<file path="src/rtl/char_ram_arbiter.sv">
// rtl/char_ram_arbiter.sv - single-port character RAM arbiter, display reads over Wishbone
module char_ram_arbiter #(
    parameter int ADDR_W = 11,
    parameter int DATA_W = 8
) (
    input  logic              clk,
    input  logic              rst,
    input  logic              disp_req,
    input  logic [ADDR_W-1:0] disp_addr,
    output logic [DATA_W-1:0] disp_data,
    output logic              disp_valid,
    input  logic              wb_cyc_i,
    input  logic              wb_stb_i,
    input  logic              wb_we_i,
    input  logic [ADDR_W-1:0] wb_adr_i,
    input  logic [DATA_W-1:0] wb_dat_i,
    output logic [DATA_W-1:0] wb_dat_o,
    output logic              wb_ack_o,
    output logic              ram_en,
    output logic              ram_we,
    output logic [ADDR_W-1:0] ram_addr,
    output logic [DATA_W-1:0] ram_wdata,
    input  logic [DATA_W-1:0] ram_rdata,
    input  logic              cnt_clr,
    output logic [15:0]       wb_wait_cnt
);

    localparam logic [1:0] S_IDLE = 2'd0;
    localparam logic [1:0] S_WAIT = 2'd1;
    localparam logic [1:0] S_ACK  = 2'd2;

    logic [1:0]        state;
    logic [1:0]        state_next;
    logic              wb_req;
    logic              wb_issue;
    logic              wait_inc;
    logic              in_ack;
    logic              ack_we;
    logic              disp_valid_q;
    logic [15:0]       wait_cnt;
    logic [ADDR_W-1:0] last_addr;

    assign wb_req = wb_cyc_i & wb_stb_i;

    // The Wishbone access only reaches the RAM in a cycle the display leaves free.
    assign wb_issue = ~rst & ~disp_req & wb_req
                    & ((state == S_IDLE) | (state == S_WAIT));

    assign wait_inc = disp_req & (((state == S_IDLE) & wb_req) | (state == S_WAIT));

    always_comb begin
        state_next = state;
        case (state)
            S_IDLE: begin
                if (wb_req) begin
                    state_next = disp_req ? S_WAIT : S_ACK;
                end
            end
            S_WAIT: begin
                if (!wb_cyc_i) begin
                    state_next = S_IDLE;
                end else if (wb_issue) begin
                    state_next = S_ACK;
                end
            end
            S_ACK:   state_next = S_IDLE;
            default: state_next = S_IDLE;
        endcase
    end

    always_ff @(posedge clk) begin
        if (rst) begin
            state        <= S_IDLE;
            ack_we       <= 1'b0;
            disp_valid_q <= 1'b0;
            wait_cnt     <= 16'd0;
            last_addr    <= '0;
        end else begin
            state        <= state_next;
            disp_valid_q <= disp_req;
            if (wb_issue) begin
                ack_we <= wb_we_i;
            end
            if (cnt_clr) begin
                wait_cnt <= 16'd0;
            end else if (wait_inc && wait_cnt != 16'hFFFF) begin
                wait_cnt <= wait_cnt + 16'd1;
            end
            if (disp_req) begin
                last_addr <= disp_addr;
            end else if (wb_issue) begin
                last_addr <= wb_adr_i;
            end
        end
    end

    // The address bus parks on the last driven address to avoid needless toggling.
    always_comb begin
        ram_en    = 1'b0;
        ram_we    = 1'b0;
        ram_addr  = last_addr;
        ram_wdata = '0;
        if (rst) begin
            ram_addr = '0;
        end else if (disp_req) begin
            ram_en   = 1'b1;
            ram_addr = disp_addr;
        end else if (wb_issue) begin
            ram_en   = 1'b1;
            ram_we   = wb_we_i;
            ram_addr = wb_adr_i;
            if (wb_we_i) begin
                ram_wdata = wb_dat_i;
            end
        end
    end

    assign in_ack      = ~rst & (state == S_ACK);
    assign wb_ack_o    = in_ack;
    assign wb_dat_o    = (in_ack & ~ack_we) ? ram_rdata : '0;
    assign disp_valid  = ~rst & disp_valid_q;
    assign disp_data   = disp_valid ? ram_rdata : '0;
    assign wb_wait_cnt = rst ? 16'd0 : wait_cnt;

endmodule

</file>
<file path="config.mk">
export PLATFORM = ihp-sg13g2
export DESIGN_NAME = char_ram_arbiter
export DESIGN_NICKNAME = d
export VERILOG_FILES = /design/src/rtl/char_ram_arbiter.sv
export SDC_FILE = /design/constraint.sdc
export NUM_CORES = 1
export LEC_CHECK = 0
export BUFFER_PORTS_ARGS = -buffer_cell sg13g2_buf_2
export CORE_MARGIN = 24
export CORE_UTILIZATION = 33
export DETAILED_ROUTE_END_ITERATION = 7
export HOLD_SLACK_MARGIN = 0.06
export PLACE_DENSITY_LB_ADDON = 0.1
export REMOVE_ABC_BUFFERS = 1
export SYNTH_ARGS = -nofsm -noshare
export SYNTH_HDL_FRONTEND = slang
export SYNTH_SLANG_ARGS = --single-unit
</file>
<file path="constraint.sdc">
create_clock -name clk -period 1.9 [get_ports clk]
set_input_delay 0.38 -clock clk [delete_from_list [all_inputs] [get_ports clk]]
set_output_delay 0.38 -clock clk [all_outputs]
set_load 0.02 [all_outputs]
</file>
* Word-level counts from Yosys, hierarchy flattened
Index checks and enable logic that the tools add are counted.
** Operators by class
- Reduce and logical (&&, ||, !) cells :: 4
- Equal/unequal tests :: 5
- $add $sub $neg :: 1
- Divide/modulo/power cells :: 0
- Shift operators :: 0
- Mux-type cells :: 21
- Bitwise operators :: 14
- Order comparisons :: 0
- $mul :: 0
** Operators with widths (count)
- 2-to-1 mux 8 bit :: 6
- 2-to-1 mux 11 bit :: 3
- adder 16 x 1 -> 16 bit (second input constant) :: 1
- 2-to-1 mux 16 bit :: 1
- inequality test 16 bit (second input constant) :: 1
- AND 1 bit :: 9
- 2-to-1 mux 2 bit :: 4
- 2-to-1 mux 1 bit :: 6
- case mux 2 bit (2 select lines) :: 1
- inequality test 3 bit (second input constant) :: 1
- inverter 1 bit :: 3
- == test 2 x 1 -> 1 bit (second input constant) :: 1
- == test 2 bit (second input constant) :: 1
- logical NOT 2 bit :: 1
- inequality test 2 bit (second input constant) :: 1
- bitwise OR 1 bit :: 2
- AND reduction 2 bit :: 1
- OR reduction 2 bit :: 1
- logical AND 1 bit :: 1
** Word-level totals
- Input port bits :: 45
- Memory bits (read-only) :: 0
- Output and inout bits :: 55
- Register bits :: 31
- RAM bits :: 0
- Bits in latches :: 0
- Memories kept :: 0
- Word-level logic and storage cells :: 50

* Longest topological paths before layout
Gate-level depths: netlist (run 1).
- Depth in word-level cells :: 7
- Mapped depth :: 6
- Gate-level depth less buffers :: 5

* Least setup slack after synthesis (run 1)
OpenSTA, ideal clock, no wires.
- Kind :: input -> output
- Start point :: input rst
- End point :: output wb_dat_o[0]
- Path buffers :: 1
- Required time :: 1.520 ns
- Cell stages on the path :: 4
- Arrival :: 1.178 ns
- Setup slack :: 0.342 ns
- Cells stage by stage :: buf_2 nor3_1 nor2b_1 and2_1
** Between the ends
- Longest elaborated chain between the ends :: 4
** Ends and longest elaborated chain
- start: declaration :: line 7 : input logic rst,
- inverter 1 bit :: line 118 : assign in_ack = ~rst & (state == S_ACK);
- AND 1 bit :: line 118
- via wb_ack_o :: line 18 : output logic wb_ack_o,
- AND 1 bit :: line 120 : assign wb_dat_o = (in_ack & ~ack_we) ? ram_rdata : '0;
- 2-to-1 mux 8 bit :: line 120
- end: declaration :: line 17 : output logic [DATA_W-1:0] wb_dat_o,
The timed path passes the listed nets, and every way through them passes these cells.

* Final worst setup path (run 1)
- Start point :: register state[1]
- End point :: output ram_addr[10]
** Between the ends
- Longest elaborated chain between the ends :: 6
- Elaborated cells between the ends (all ways) :: 7
- Classes of those cells :: 1 x eq/ne; 3 x mux; 2 x bitwise; 1 x reduce/logical
** Ends and longest elaborated chain
- start: declaration :: line 32 : logic [1:0] state;
- start signal: assignment :: line 79 : state <= state_next;
- == test 2 x 1 -> 1 bit or logical NOT 2 bit (tied branches) :: line 47 : & ((state == S_IDLE) | (state == S_WAIT));
- bitwise OR 1 bit (*) :: line 47
- AND 1 bit (*) :: line 47
- 2-to-1 mux 11 bit (*) :: line 108 : end else if (wb_issue) begin
- 2-to-1 mux 11 bit (*) :: line 105 : end else if (disp_req) begin
- 2-to-1 mux 11 bit (*)
- end: declaration :: line 21 : output logic [ADDR_W-1:0] ram_addr,
Mark *: on every way between the ends. The rest lies on a longest branch, timed or not.

==> results of run 1 <==
-- cell type report --
type / count / area (um2) / area share (%)
timing repair buffer: 117 / 1030 / 21.9
clock buffer: 9 / 131 / 2.77
multi-input combinational: 177 / 1720 / 36.5
tie: 31 / 225 / 4.77
sequential: 31 / 1520 / 32.2
inverter: 15 / 81.6 / 1.73
clock inverter: 1 / 5.44 / 0.115
-- cell usage in the layout, fill, tap and decap left out, types with 4 or more instances in the layout --
master      n
a22oi_1    10
buf_4       9
a21oi_1    11
nand4_1     6
dfrbpq_1   31
mux2_1      7
nand2_1    13
buf_1      16
nand2b_1    4
inv_1      16
nor2b_1    24
nor3_1      9
o21ai_1    13
tiehi      31
nor4_1      5
buf_2     101
nor2_1     23
and2_1     29
nand3_1     7
-- synth_stat cells --
| master | count |
|---|---|
| or3_1 | 3 |
| inv_1 | 15 |
| a21oi_1 | 11 |
| nor2_1 | 23 |
| nand3_1 | 7 |
| nor4_2 | 2 |
| mux2_1 | 7 |
| buf_2 | 5 |
| and2_1 | 29 |
| nand3b_1 | 1 |
| a21o_1 | 1 |
| buf_1 | 9 |
| or2_1 | 3 |
| nor4_1 | 5 |
| a22oi_1 | 10 |
| nand2b_1 | 4 |
| tiehi | 1 |
| o21ai_1 | 13 |
| nand4_1 | 6 |
| nor3_1 | 9 |
| a221oi_1 | 3 |
| buf_4 | 1 |
| dfrbpq_1 | 31 |
| or4_1 | 1 |
| nor2b_1 | 24 |
| nand2_1 | 13 |
| nor3_2 | 1 |
| and4_1 | 1 |
-- state kept, by name, indices dropped and copies added, names as in the netlist --
signal	flops
last_addr	11
ack_we	1
disp_valid_q	1
state	2
wait_cnt	16
-- final timing paths --
check                               endpoint  cells past startpoint          from  slack, ns
worst max-delay path            ram_addr[10]                      7      state[1]       0.22
worst min-delay path            wait_cnt[15]                      2  wait_cnt[15]       0.32
worst max register to register   wait_cnt[6]                      4   wait_cnt[3]       0.53
worst min register to register  wait_cnt[15]                      2  wait_cnt[15]       0.32
-- per-layer routing --
| metal | track usage (%) | part of all wire [%] | routed length, um |
|---|---|---|---|
| Metal4 | 0 | 0.97 | 91 |
| Metal3 | 9.70 | 50 | 4710 |
| Metal5 | 0 | 0 | 0 |
| Metal2 | 13.8 | 49 | 4590 |
-- metrics by stage --
| stage | power (mW) | util (%) |
|---|---|---|
| finish | 1.38 | 46.9 |
| global route | 1.44 | 46.9 |
| CTS | 1.39 | 46.9 |
| detailed placement | 1.06 | 45.6 |
| global placement | 1.05 | 45.6 |
| floorplan | 0.978 | - |
-- cells by family (layout without fill, tap and decap cells) --
logic type | after synthesis | in the layout | synth area share [%]
multiplexers | 7 | 7 | 3.68
other | 1 | 31 | 0.210
AND/OR/NAND/NOR | 132 | 132 | 35.1
AO/OA/AOI/OAI | 38 | 38 | 11.1
flip-flops | 31 | 31 | 44.0
buffers and inverters | 30 | 142 | 5.99
-- where the power goes --
part / total, mW / internal, mW / switching (mW)
clock: 0.335 / 0.175 / 0.161
sequential: 0.907 / 0.903 / 0.00376
combinational: 0.140 / 0.0617 / 0.0779
total: 1.38 / 1.14 / 0.242
-- worst reg2reg max path, stage by stage (launching register included) --
cell	delay (ns)
dfrbpq_1	0.24
nand4_1	0.39
or4_1	0.37
nand4_1	0.09
mux2_1	0.17
==> summary.txt, run 1 <==
Global routing
  • GRT overflow: 0
  • Number of global-route vias before repair: 2064
  • First-pass GRT wire length: 14.0 mm
  • Initial antenna violation count: 0
  • Pin count of the biggest net entering global routing: 9
  • Total track usage: 5.75%

Layout
  • Ant. Diodes: 0
  • Area Overhead vs Synth: 36.5%
  • Post-layout nets: 427
  • Filler cells: 644
  • Share of post-route cells with drive strength above 1: 29.7%
  • Final Instance Area: 0.00471 mm2
  • Finished Layout Cells: 381

Floorplanning
  • DIE WIDTH: 150 um
  • Rows: 26
  • TAP cells: 0
  • Ports: 100
  • Initial core utilization: 34.4%
  • Die Area: 0.0226 mm2
  • Core area: 0.0100 mm2
  • Die H: 150 um

Synth
  • Area share of the leading cell type in the synthesized netlist: 44.0%
  • #FFs+latches synth: 31
  • Post-synthesis area per instance: 14.4 um2
  • Synth area leader: dfrbpq_1
  • Gate Count Post-Synth: 239
  • Top area cells in the synthesized netlist: dfrbpq_1, and2_1, nor2b_1, nor2_1, mux2_1
  • Warnings from Yosys: 1
  • Cell Area, Synth: 0.00345 mm2
  • Synth cell types: 28
  • Register area share after synthesis: 44.0%

STA
  • Slew @ Worst Pin: 0.406 ns
  • Clock skew: 0.00411 ns
  • Final Slew Violations: 0
  • Pins over their fanout limit: 0
  • Slew HR: 83.8%
  • Unrepaired setup endpoints after global routing: false
  • Final period util: 88.3%
  • Final hold slack: 0.317 ns
  • Tmin final: 1.68 ns
  • Hold Vio Cnt, Final: 0
  • Fmax: 596 MHz
  • Setup TNS: 0 ns
  • Setup violators final: 0
  • Post-route worst setup slack: 0.222 ns

Worst setup path
  • Cell repeated most along the worst path: buf_2
  • Slowest stage delay, CP: 0.20 ns
  • Crit path buf inv count: 3
  • Startpoint Class: register
  • Worst EP arrival: 1.30 ns
  • CP required: 1.52 ns
  • Largest delay contributor family on the critical path: buffers and inverters
  • Critical Path Slowest Stage Cell: dfrbpq_1
  • CP max FO: 7
  • Critical path class: register to output port
  • Cell Chain, Critical Path: nand2b_1 -> or3_1 -> inv_1 -> buf_2 -> nand2_1 -> o21ai_1 -> buf_2
  • CP Capture Type: output port

Clocking
  • Worst-Skew Late Latency: 0.22 ns
  • Sink Count: 31
  • Hold bufs inserted after CTS: 0
  • Inserted Clock Buffers: 9
  • H-tree depth: 3
  • CTS resizes: 0
  • Reg clk slew, reported paths: 0.04 ns
  • Clock buffer depth: 2
  • Root Buffer: buf_4
  • Setup bufs post-CTS: 0
  • TritonCTS clock tree: done

Drt
  • Vias: 2002
  • Iter 0 DRT Violations: 85
  • DRC viols: 0
  • Routed len/inst: 24.6 um
  • Drt total wl: 9.39 mm
  • Vias per cell: 5.25
  • Routed Antenna Nets: 0
  • First-pass DRT Iterations: 4

Placed design
  • Post-DP HPWL: 7.93 mm
  • Pre-CTS WS: 0.214 ns
  • Placed cell area: 0.00458 mm2
  • IO buf count: 99
  • Routability congestion estimate from global placement: 0.594
  • Placed cells: 371

Run
  • Max_cap viols: 0

Outcome
  • Outcome: finished, final reports clean

Power and ir drop
  • Leak pwr: 348 nW
  • Peak VDD IR: 0.00191 V
  • PwrDens: 293 mW/mm2

Hold path
  • Worst hold path type: register to register
(Power assumes the default switching activity.)
==> run 2: changes to the inputs <==
- REMOVE_ABC_BUFFERS: 1 -> default
==> run 2 against run 1 <==
Compared with the run above:
- first-iteration DRC count increased by 24%
- combinational power about the same
- utilization increased by 0.054 points
- sequential share of layout area about the same
- global-route usage decreased by 0.15 points
- count of clock-buffer cells in the layout unchanged
- critical endpoint is now ram_addr[7]
- via count increased by 0.45%
- critical path depth unchanged
- clock power about the same
- clock skew increased by 0.0012 ns
- flip-flop and latch count unchanged
==> summary.txt, run 2 (same netlist as run 1, synthesis figures left out) <==
Outcome
  • Outcome: finished, final reports clean (unchanged)

Layout
  • Share of post-route cells with drive strength above 1: 29.3% (was 29.7%)
  • Post-layout nets: 428 (was 427)
  • Layout Utilization: 47.0% (was 46.9%)
  • Ant. Diodes: 0 (unchanged)
  • Max reg flops: 16 (unchanged)
  • Most flop-heavy register: wait_cnt (unchanged)
  • Commonest non-fill, non-tap cell in the layout: buf_2 (unchanged)
  • Area Overhead vs Synth: 36.7% (was 36.5%)
  • Final Instance Area: 0.00472 mm2 (was 0.00471 mm2)
  • Most frequent cells in the layout: buf_2, dfrbpq_1, tiehi (unchanged)
  • Largest registers: wait_cnt x16, last_addr x11, state x2 (unchanged)

STA
  • Final Slew Violations: 0 (unchanged)
  • Slew HR: 88.6% (was 83.8%)
  • Tmin final: 1.72 ns (was 1.68 ns)
  • Hold Vio Cnt, Final: 0 (unchanged)
  • Clock skew: 0.00533 ns (was 0.00411 ns)
  • Setup violators final: 0 (unchanged)
  • Pins over their fanout limit: 0 (unchanged)
  • Slew @ Worst Pin: 0.286 ns (was 0.406 ns)
  • Final hold slack: 0.308 ns (was 0.317 ns)
  • Unrepaired setup endpoints after global routing: false (unchanged)
  • Final period util: 90.6% (was 88.3%)
  • Fmax: 581 MHz (was 596 MHz)
  • Setup TNS: 0 ns (unchanged)

Drt
  • Routed Antenna Nets: 0 (unchanged)
  • Vias per cell: 5.26 (was 5.25)
  • Iter 0 DRT Violations: 105 (was 85)
  • DRC viols: 0 (unchanged)
  • Drt total wl: 9.38 mm (was 9.39 mm)
  • Routed len/inst: 24.6 um (about the same)
  • First-pass DRT Iterations: 4 (unchanged)
  • Vias: 2011 (was 2002)

Floorplanning
  • TAP cells: 0 (unchanged)
  • DIE WIDTH: 150 um (unchanged)
  • Rows: 26 (unchanged)
  • Die Area: 0.0226 mm2 (unchanged)
  • Die H: 150 um (unchanged)
  • Core area: 0.0100 mm2 (unchanged)
  • Ports: 100 (unchanged)
  • Initial core utilization: 34.4% (unchanged)

Placed design
  • Routability congestion estimate from global placement: 0.503 (was 0.594)
  • IO buf count: 99 (unchanged)
  • Placed cell area: 0.00458 mm2 (about the same)
  • Post-DP HPWL: 7.96 mm (was 7.93 mm)

Worst setup path
  • CP max FO: 8 (was 7)
  • Worst EP arrival: 1.34 ns (was 1.30 ns)
  • Critical Path Slowest Stage Cell: buf_1 (was dfrbpq_1)
  • Critical path class: input port to output port (was register to output port)
  • Slowest stage delay, CP: 0.20 ns (about the same)
  • Cell Chain, Critical Path: buf_2 -> buf_1 -> buf_1 -> buf_1 -> a22oi_1 -> o21ai_1 -> buf_2 (was nand2b_1 -> or3_1 -> inv_1 -> buf_2 -> nand2_1 -> o21ai_1 -> buf_2)
  • Cell repeated most along the worst path: buf_1 (was buf_2)
  • CP required: 1.52 ns (about the same)
  • Startpoint Class: input port (was register)
  • CP Capture Type: output port (unchanged)

Global routing
  • Total track usage: 5.61% (was 5.75%)
  • First-pass GRT wire length: 13.5 mm (was 14.0 mm)
  • GRT overflow: 0 (unchanged)
  • Number of global-route vias before repair: 2024 (was 2064)
  • Initial antenna violation count: 0 (unchanged)
  • Pin count of the biggest net entering global routing: 9 (unchanged)

Clocking
  • Setup bufs post-CTS: 0 (unchanged)
  • Clock buffer depth: 2 (unchanged)
  • Reg clk slew, reported paths: 0.04 ns (about the same)
  • H-tree depth: 3 (unchanged)
  • TritonCTS clock tree: done (unchanged)
  • Worst-Skew Late Latency: 0.22 ns (about the same)
  • Root Buffer: buf_4 (unchanged)
  • Sink Count: 31 (unchanged)
  • Inserted Clock Buffers: 9 (unchanged)
  • Hold bufs inserted after CTS: 0 (unchanged)
  • CTS resizes: 0 (unchanged)

Power and ir drop
  • Combinational Power Share: 10.1% (about the same)
  • Sw power: 0.243 mW (was 0.242 mW)
  • Leak pwr: 353 nW (was 348 nW)
  • Cell internal pwr: 1.14 mW (about the same)
  • PwrDens: 293 mW/mm2 (about the same)
  • Sw Ratio: 17.6% (was 17.5%)
  • Peak VDD IR: 0.00207 V (was 0.00191 V)
  • Register share of total power: 65.6% (about the same)
  • Clock Power Share: 24.3% (about the same)

Run
  • Max_cap viols: 0 (unchanged)

Hold path
  • Worst hold path type: register to register (unchanged)
## run 2: cell count changes in the layout (fill, tap and decap cells not counted), sizes merged
cell	delta
buf	+1
## run 2: through the flow
| stage | setup slack [ns] | power (mW) | instances |
|---|---|---|---|
| 2_1_floorplan | 0.342 | 0.988 | 269 |
| 3_3_place_gp | 0.166 | 1.06 | 372 |
| 3_5_place_dp | 0.169 | 1.06 | 372 |
| 4_1_cts | 0.147 | 1.40 | 382 |
| 5_1_grt | 0.0189 | 1.44 | 382 |
| 6_report | 0.178 | 1.38 | 382 |
## run 2: path summary, 6_finish.rpt
kind | start | end | slack (ns) | cells after the start
setup / recovery | disp_req | ram_addr[7] | 0.18 | 7
hold / removal | wait_cnt[8] | wait_cnt[8] | 0.31 | 2
setup reg to reg | wait_cnt[3] | wait_cnt[10] | 0.64 | 5
hold reg to reg | wait_cnt[8] | wait_cnt[8] | 0.31 | 2
## run 2: power by group through the flow
| stage | Clock (mW) | Sequential (mW) | Combinational (mW) |
|---|---|---|---|
| after floorplan | 0 | 0.915 | 0.0730 |
| after global placement | 0 | 0.916 | 0.139 |
| after detailed placement | 0 | 0.916 | 0.139 |
| after CTS | 0.350 | 0.906 | 0.140 |
| after global routing | 0.376 | 0.907 | 0.155 |
| final | 0.336 | 0.907 | 0.140 |
## run 2: routing by layer
layer	wire length (um)	part of all wire [%]	track usage (%)
Metal5	0	0	0
Metal4	120	1.3	0
Metal3	3740	40	8.31
Metal2	5520	59	14.9
## run 2: worst max-delay path, delay by kind of cell
family / cells / cell delay (ns)
buffers and inverters: 5 / 0.73
AOI/OAI and AO/OA: 2 / 0.23
## run 2: cell type report
class	count	area [um2]
Tie cell	31	225
Clock inverter	1	5.44
Multi-Input combinational cell	177	1720
Inverter	15	81.6
Fill cell	620	5330
Timing Repair Buffer	118	1040
Clock buffer	9	131
Sequential cell	31	1520
==> run 3: changes to the inputs <==
- CORE_MARGIN: 24 -> default
- PLACE_DENSITY_LB_ADDON: 0.1 -> 0.08
==> run 3 against run 2 <==
Compared with the run above:
- flip-flop and latch count did not move
- routed wire length fell by 8.2%
- die area fell by 17%
- clock power barely moved
- non-clock buffer count fell by 1
- design area fell by 0.12%
- worst setup slack improved by 0.020 ns
- power fell by 0.30%
- clock skew fell by 0.00081 ns
- register-to-register slack got worse by 0.07 ns
- critical path type unchanged
- critical endpoint is now ram_addr[10]
- largest power group unchanged
==> summary.txt, run 3 (same netlist as run 1, synthesis figures left out) <==
Worst setup path
  • Worst EP arrival: 1.32 ns (was 1.34 ns)
  • Worst r2r path cells: 5 (unchanged)
  • Reg-to-reg endpoint: wait_cnt[8] (was wait_cnt[10])
  • Critical path class: input port to output port (unchanged)
  • Reg-to-reg startpoint: wait_cnt[3] (unchanged)
  • Startpoint Class: input port (unchanged)
  • CP Capture Type: output port (unchanged)
  • CP required: 1.52 ns (about the same)
  • Register-to-register setup slack: 0.57 ns (was 0.64 ns)
  • CP startpoint: disp_req (unchanged)
  • CP max FO: 8 (unchanged)

Drt
  • Iter 0 DRT Violations: 79 (was 105)
  • Routed len/inst: 22.6 um (was 24.6 um)
  • DRC viols: 0 (unchanged)
  • Drt total wl: 8.62 mm (was 9.38 mm)
  • Vias: 1940 (was 2011)
  • Routed Antenna Nets: 0 (unchanged)
  • Vias per cell: 5.09 (was 5.26)
  • First-pass DRT Iterations: 4 (unchanged)

STA
  • Tmin final: 1.70 ns (was 1.72 ns)
  • Fmax: 588 MHz (was 581 MHz)
  • Final Slew Violations: 0 (unchanged)
  • Hold Vio Cnt, Final: 0 (unchanged)
  • Unrepaired setup endpoints after global routing: false (unchanged)
  • Setup TNS: 0 ns (unchanged)
  • Slew HR: 87.3% (was 88.6%)
  • Pins over their fanout limit: 0 (unchanged)
  • Setup violators final: 0 (unchanged)
  • Final period util: 89.6% (was 90.6%)
  • Clock skew: 0.00452 ns (was 0.00533 ns)
  • Slew @ Worst Pin: 0.318 ns (was 0.286 ns)

Layout
  • Final Instance Area: 0.00471 mm2 (was 0.00472 mm2)
  • Commonest non-fill, non-tap cell in the layout: buf_2 (unchanged)
  • Area Overhead vs Synth: 36.5% (was 36.7%)
  • Most frequent cells in the layout: buf_2, dfrbpq_1, tiehi (unchanged)
  • Largest registers: wait_cnt x16, last_addr x11, state x2 (unchanged)
  • Max reg flops: 16 (unchanged)
  • Share of post-route cells with drive strength above 1: 29.7% (was 29.3%)
  • Post-layout nets: 427 (was 428)
  • Filler cells: 651 (was 620)
  • Most flop-heavy register: wait_cnt (unchanged)
  • Finished Layout Cells: 381 (was 382)
  • Ant. Diodes: 0 (unchanged)

Global routing
  • GRT overflow: 0 (unchanged)
  • Total track usage: 6.32% (was 5.61%)
  • Number of global-route vias before repair: 1989 (was 2024)
  • First-pass GRT wire length: 13.1 mm (was 13.5 mm)
  • Pin count of the biggest net entering global routing: 9 (unchanged)
  • Initial antenna violation count: 0 (unchanged)

Clocking
  • H-tree depth: 3 (unchanged)
  • Inserted Clock Buffers: 9 (unchanged)
  • Sink Count: 31 (unchanged)
  • Clock buffer depth: 2 (unchanged)
  • Root Buffer: buf_4 (unchanged)
  • CTS resizes: 0 (unchanged)
  • Setup bufs post-CTS: 0 (unchanged)
  • Reg clk slew, reported paths: 0.04 ns (about the same)
  • Hold bufs inserted after CTS: 0 (unchanged)
  • Worst-Skew Late Latency: 0.23 ns (was 0.22 ns)
  • TritonCTS clock tree: done (unchanged)

Floorplanning
  • Initial core utilization: 34.5% (was 34.4%)
  • TAP cells: 0 (unchanged)
  • Core area: 0.0100 mm2 (about the same)
  • DIE WIDTH: 137 um (was 150 um)
  • Ports: 100 (unchanged)
  • Rows: 26 (unchanged)
  • Die Area: 0.0188 mm2 (was 0.0226 mm2)
  • Die H: 137 um (was 150 um)

Placed design
  • Placed cells: 371 (was 372)
  • Routability congestion estimate from global placement: 0.517 (was 0.503)
  • Post-DP HPWL: 7.21 mm (was 7.96 mm)
  • IO buf count: 99 (unchanged)
  • Placed cell area: 0.00458 mm2 (about the same)

Hold path
  • Hold endpoint: ack_we (was wait_cnt[8])
  • Hold depth: 2 (unchanged)
  • Worst hold path type: input port to register (was register to register)
  • Hold path start: rst (was wait_cnt[8])

Power and ir drop
  • PwrDens: 292 mW/mm2 (was 293 mW/mm2)
  • Leak pwr: 345 nW (was 353 nW)
  • Peak VDD IR: 0.00188 V (was 0.00207 V)

Run
  • Max_cap viols: 0 (unchanged)

Outcome
  • Outcome: finished, final reports clean (unchanged)
-- run 3: worst max-delay path by stage --
| stage | to | slack [ns] | cells after the start |
|---|---|---|---|
| 4_1_cts | ram_addr[6] | 0.11 | 7 |
| 3_5_place_dp | ram_addr[5] | 0.14 | 8 |
| 2_1_floorplan | wb_dat_o[0] | 0.34 | 4 |
| 3_3_place_gp | wb_dat_o[1] | 0.16 | 6 |
| 6_report | ram_addr[10] | 0.20 | 8 |
| 5_1_grt | wb_dat_o[3] | 0.05 | 6 |
-- run 3: report_power, final --
part	total [mW]	internal, mW	switching [mW]
sequential	0.907	0.903	0.00378
clock	0.333	0.174	0.158
combinational	0.138	0.0613	0.0765
total	1.38	1.14	0.239
-- run 3: through the flow --
step                      hold WS, ns  setup slack [ns]  util [%]  power (mW)
after global routing            0.269            0.0501      47.1        1.44
after detailed placement        0.300             0.139      45.8        1.05
after floorplan                 0.280             0.342         -       0.988
after global placement          0.301             0.159      45.8        1.05
after CTS                       0.283             0.115      47.1        1.39
final                           0.290             0.198      47.1        1.38
-- run 3: metal layers --
metal	routed length (um)	GRT usage, %
Metal5	0	0
Metal4	59	0
Metal3	3470	9.13
Metal2	5090	17.2
-- run 3: layout make-up --
type	instances	area (um2)	share of cell area, %
multi-input cells	177	1720	36.5
inverters	15	83.5	1.77
tie cells	31	225	4.77
repair buffers	117	1030	21.9
clock inverters	1	5.44	0.115
clock buffers	9	131	2.77
flip-flops and latches	31	1520	32.2
-- run 3: critical path, stage by stage --
cell and delay [ns]:
buf_2 0.09, nand2b_1 0.12, or3_1 0.20, inv_2 0.11, buf_1 0.16, nand2_1 0.08, o21ai_1 0.06, buf_2 0.13
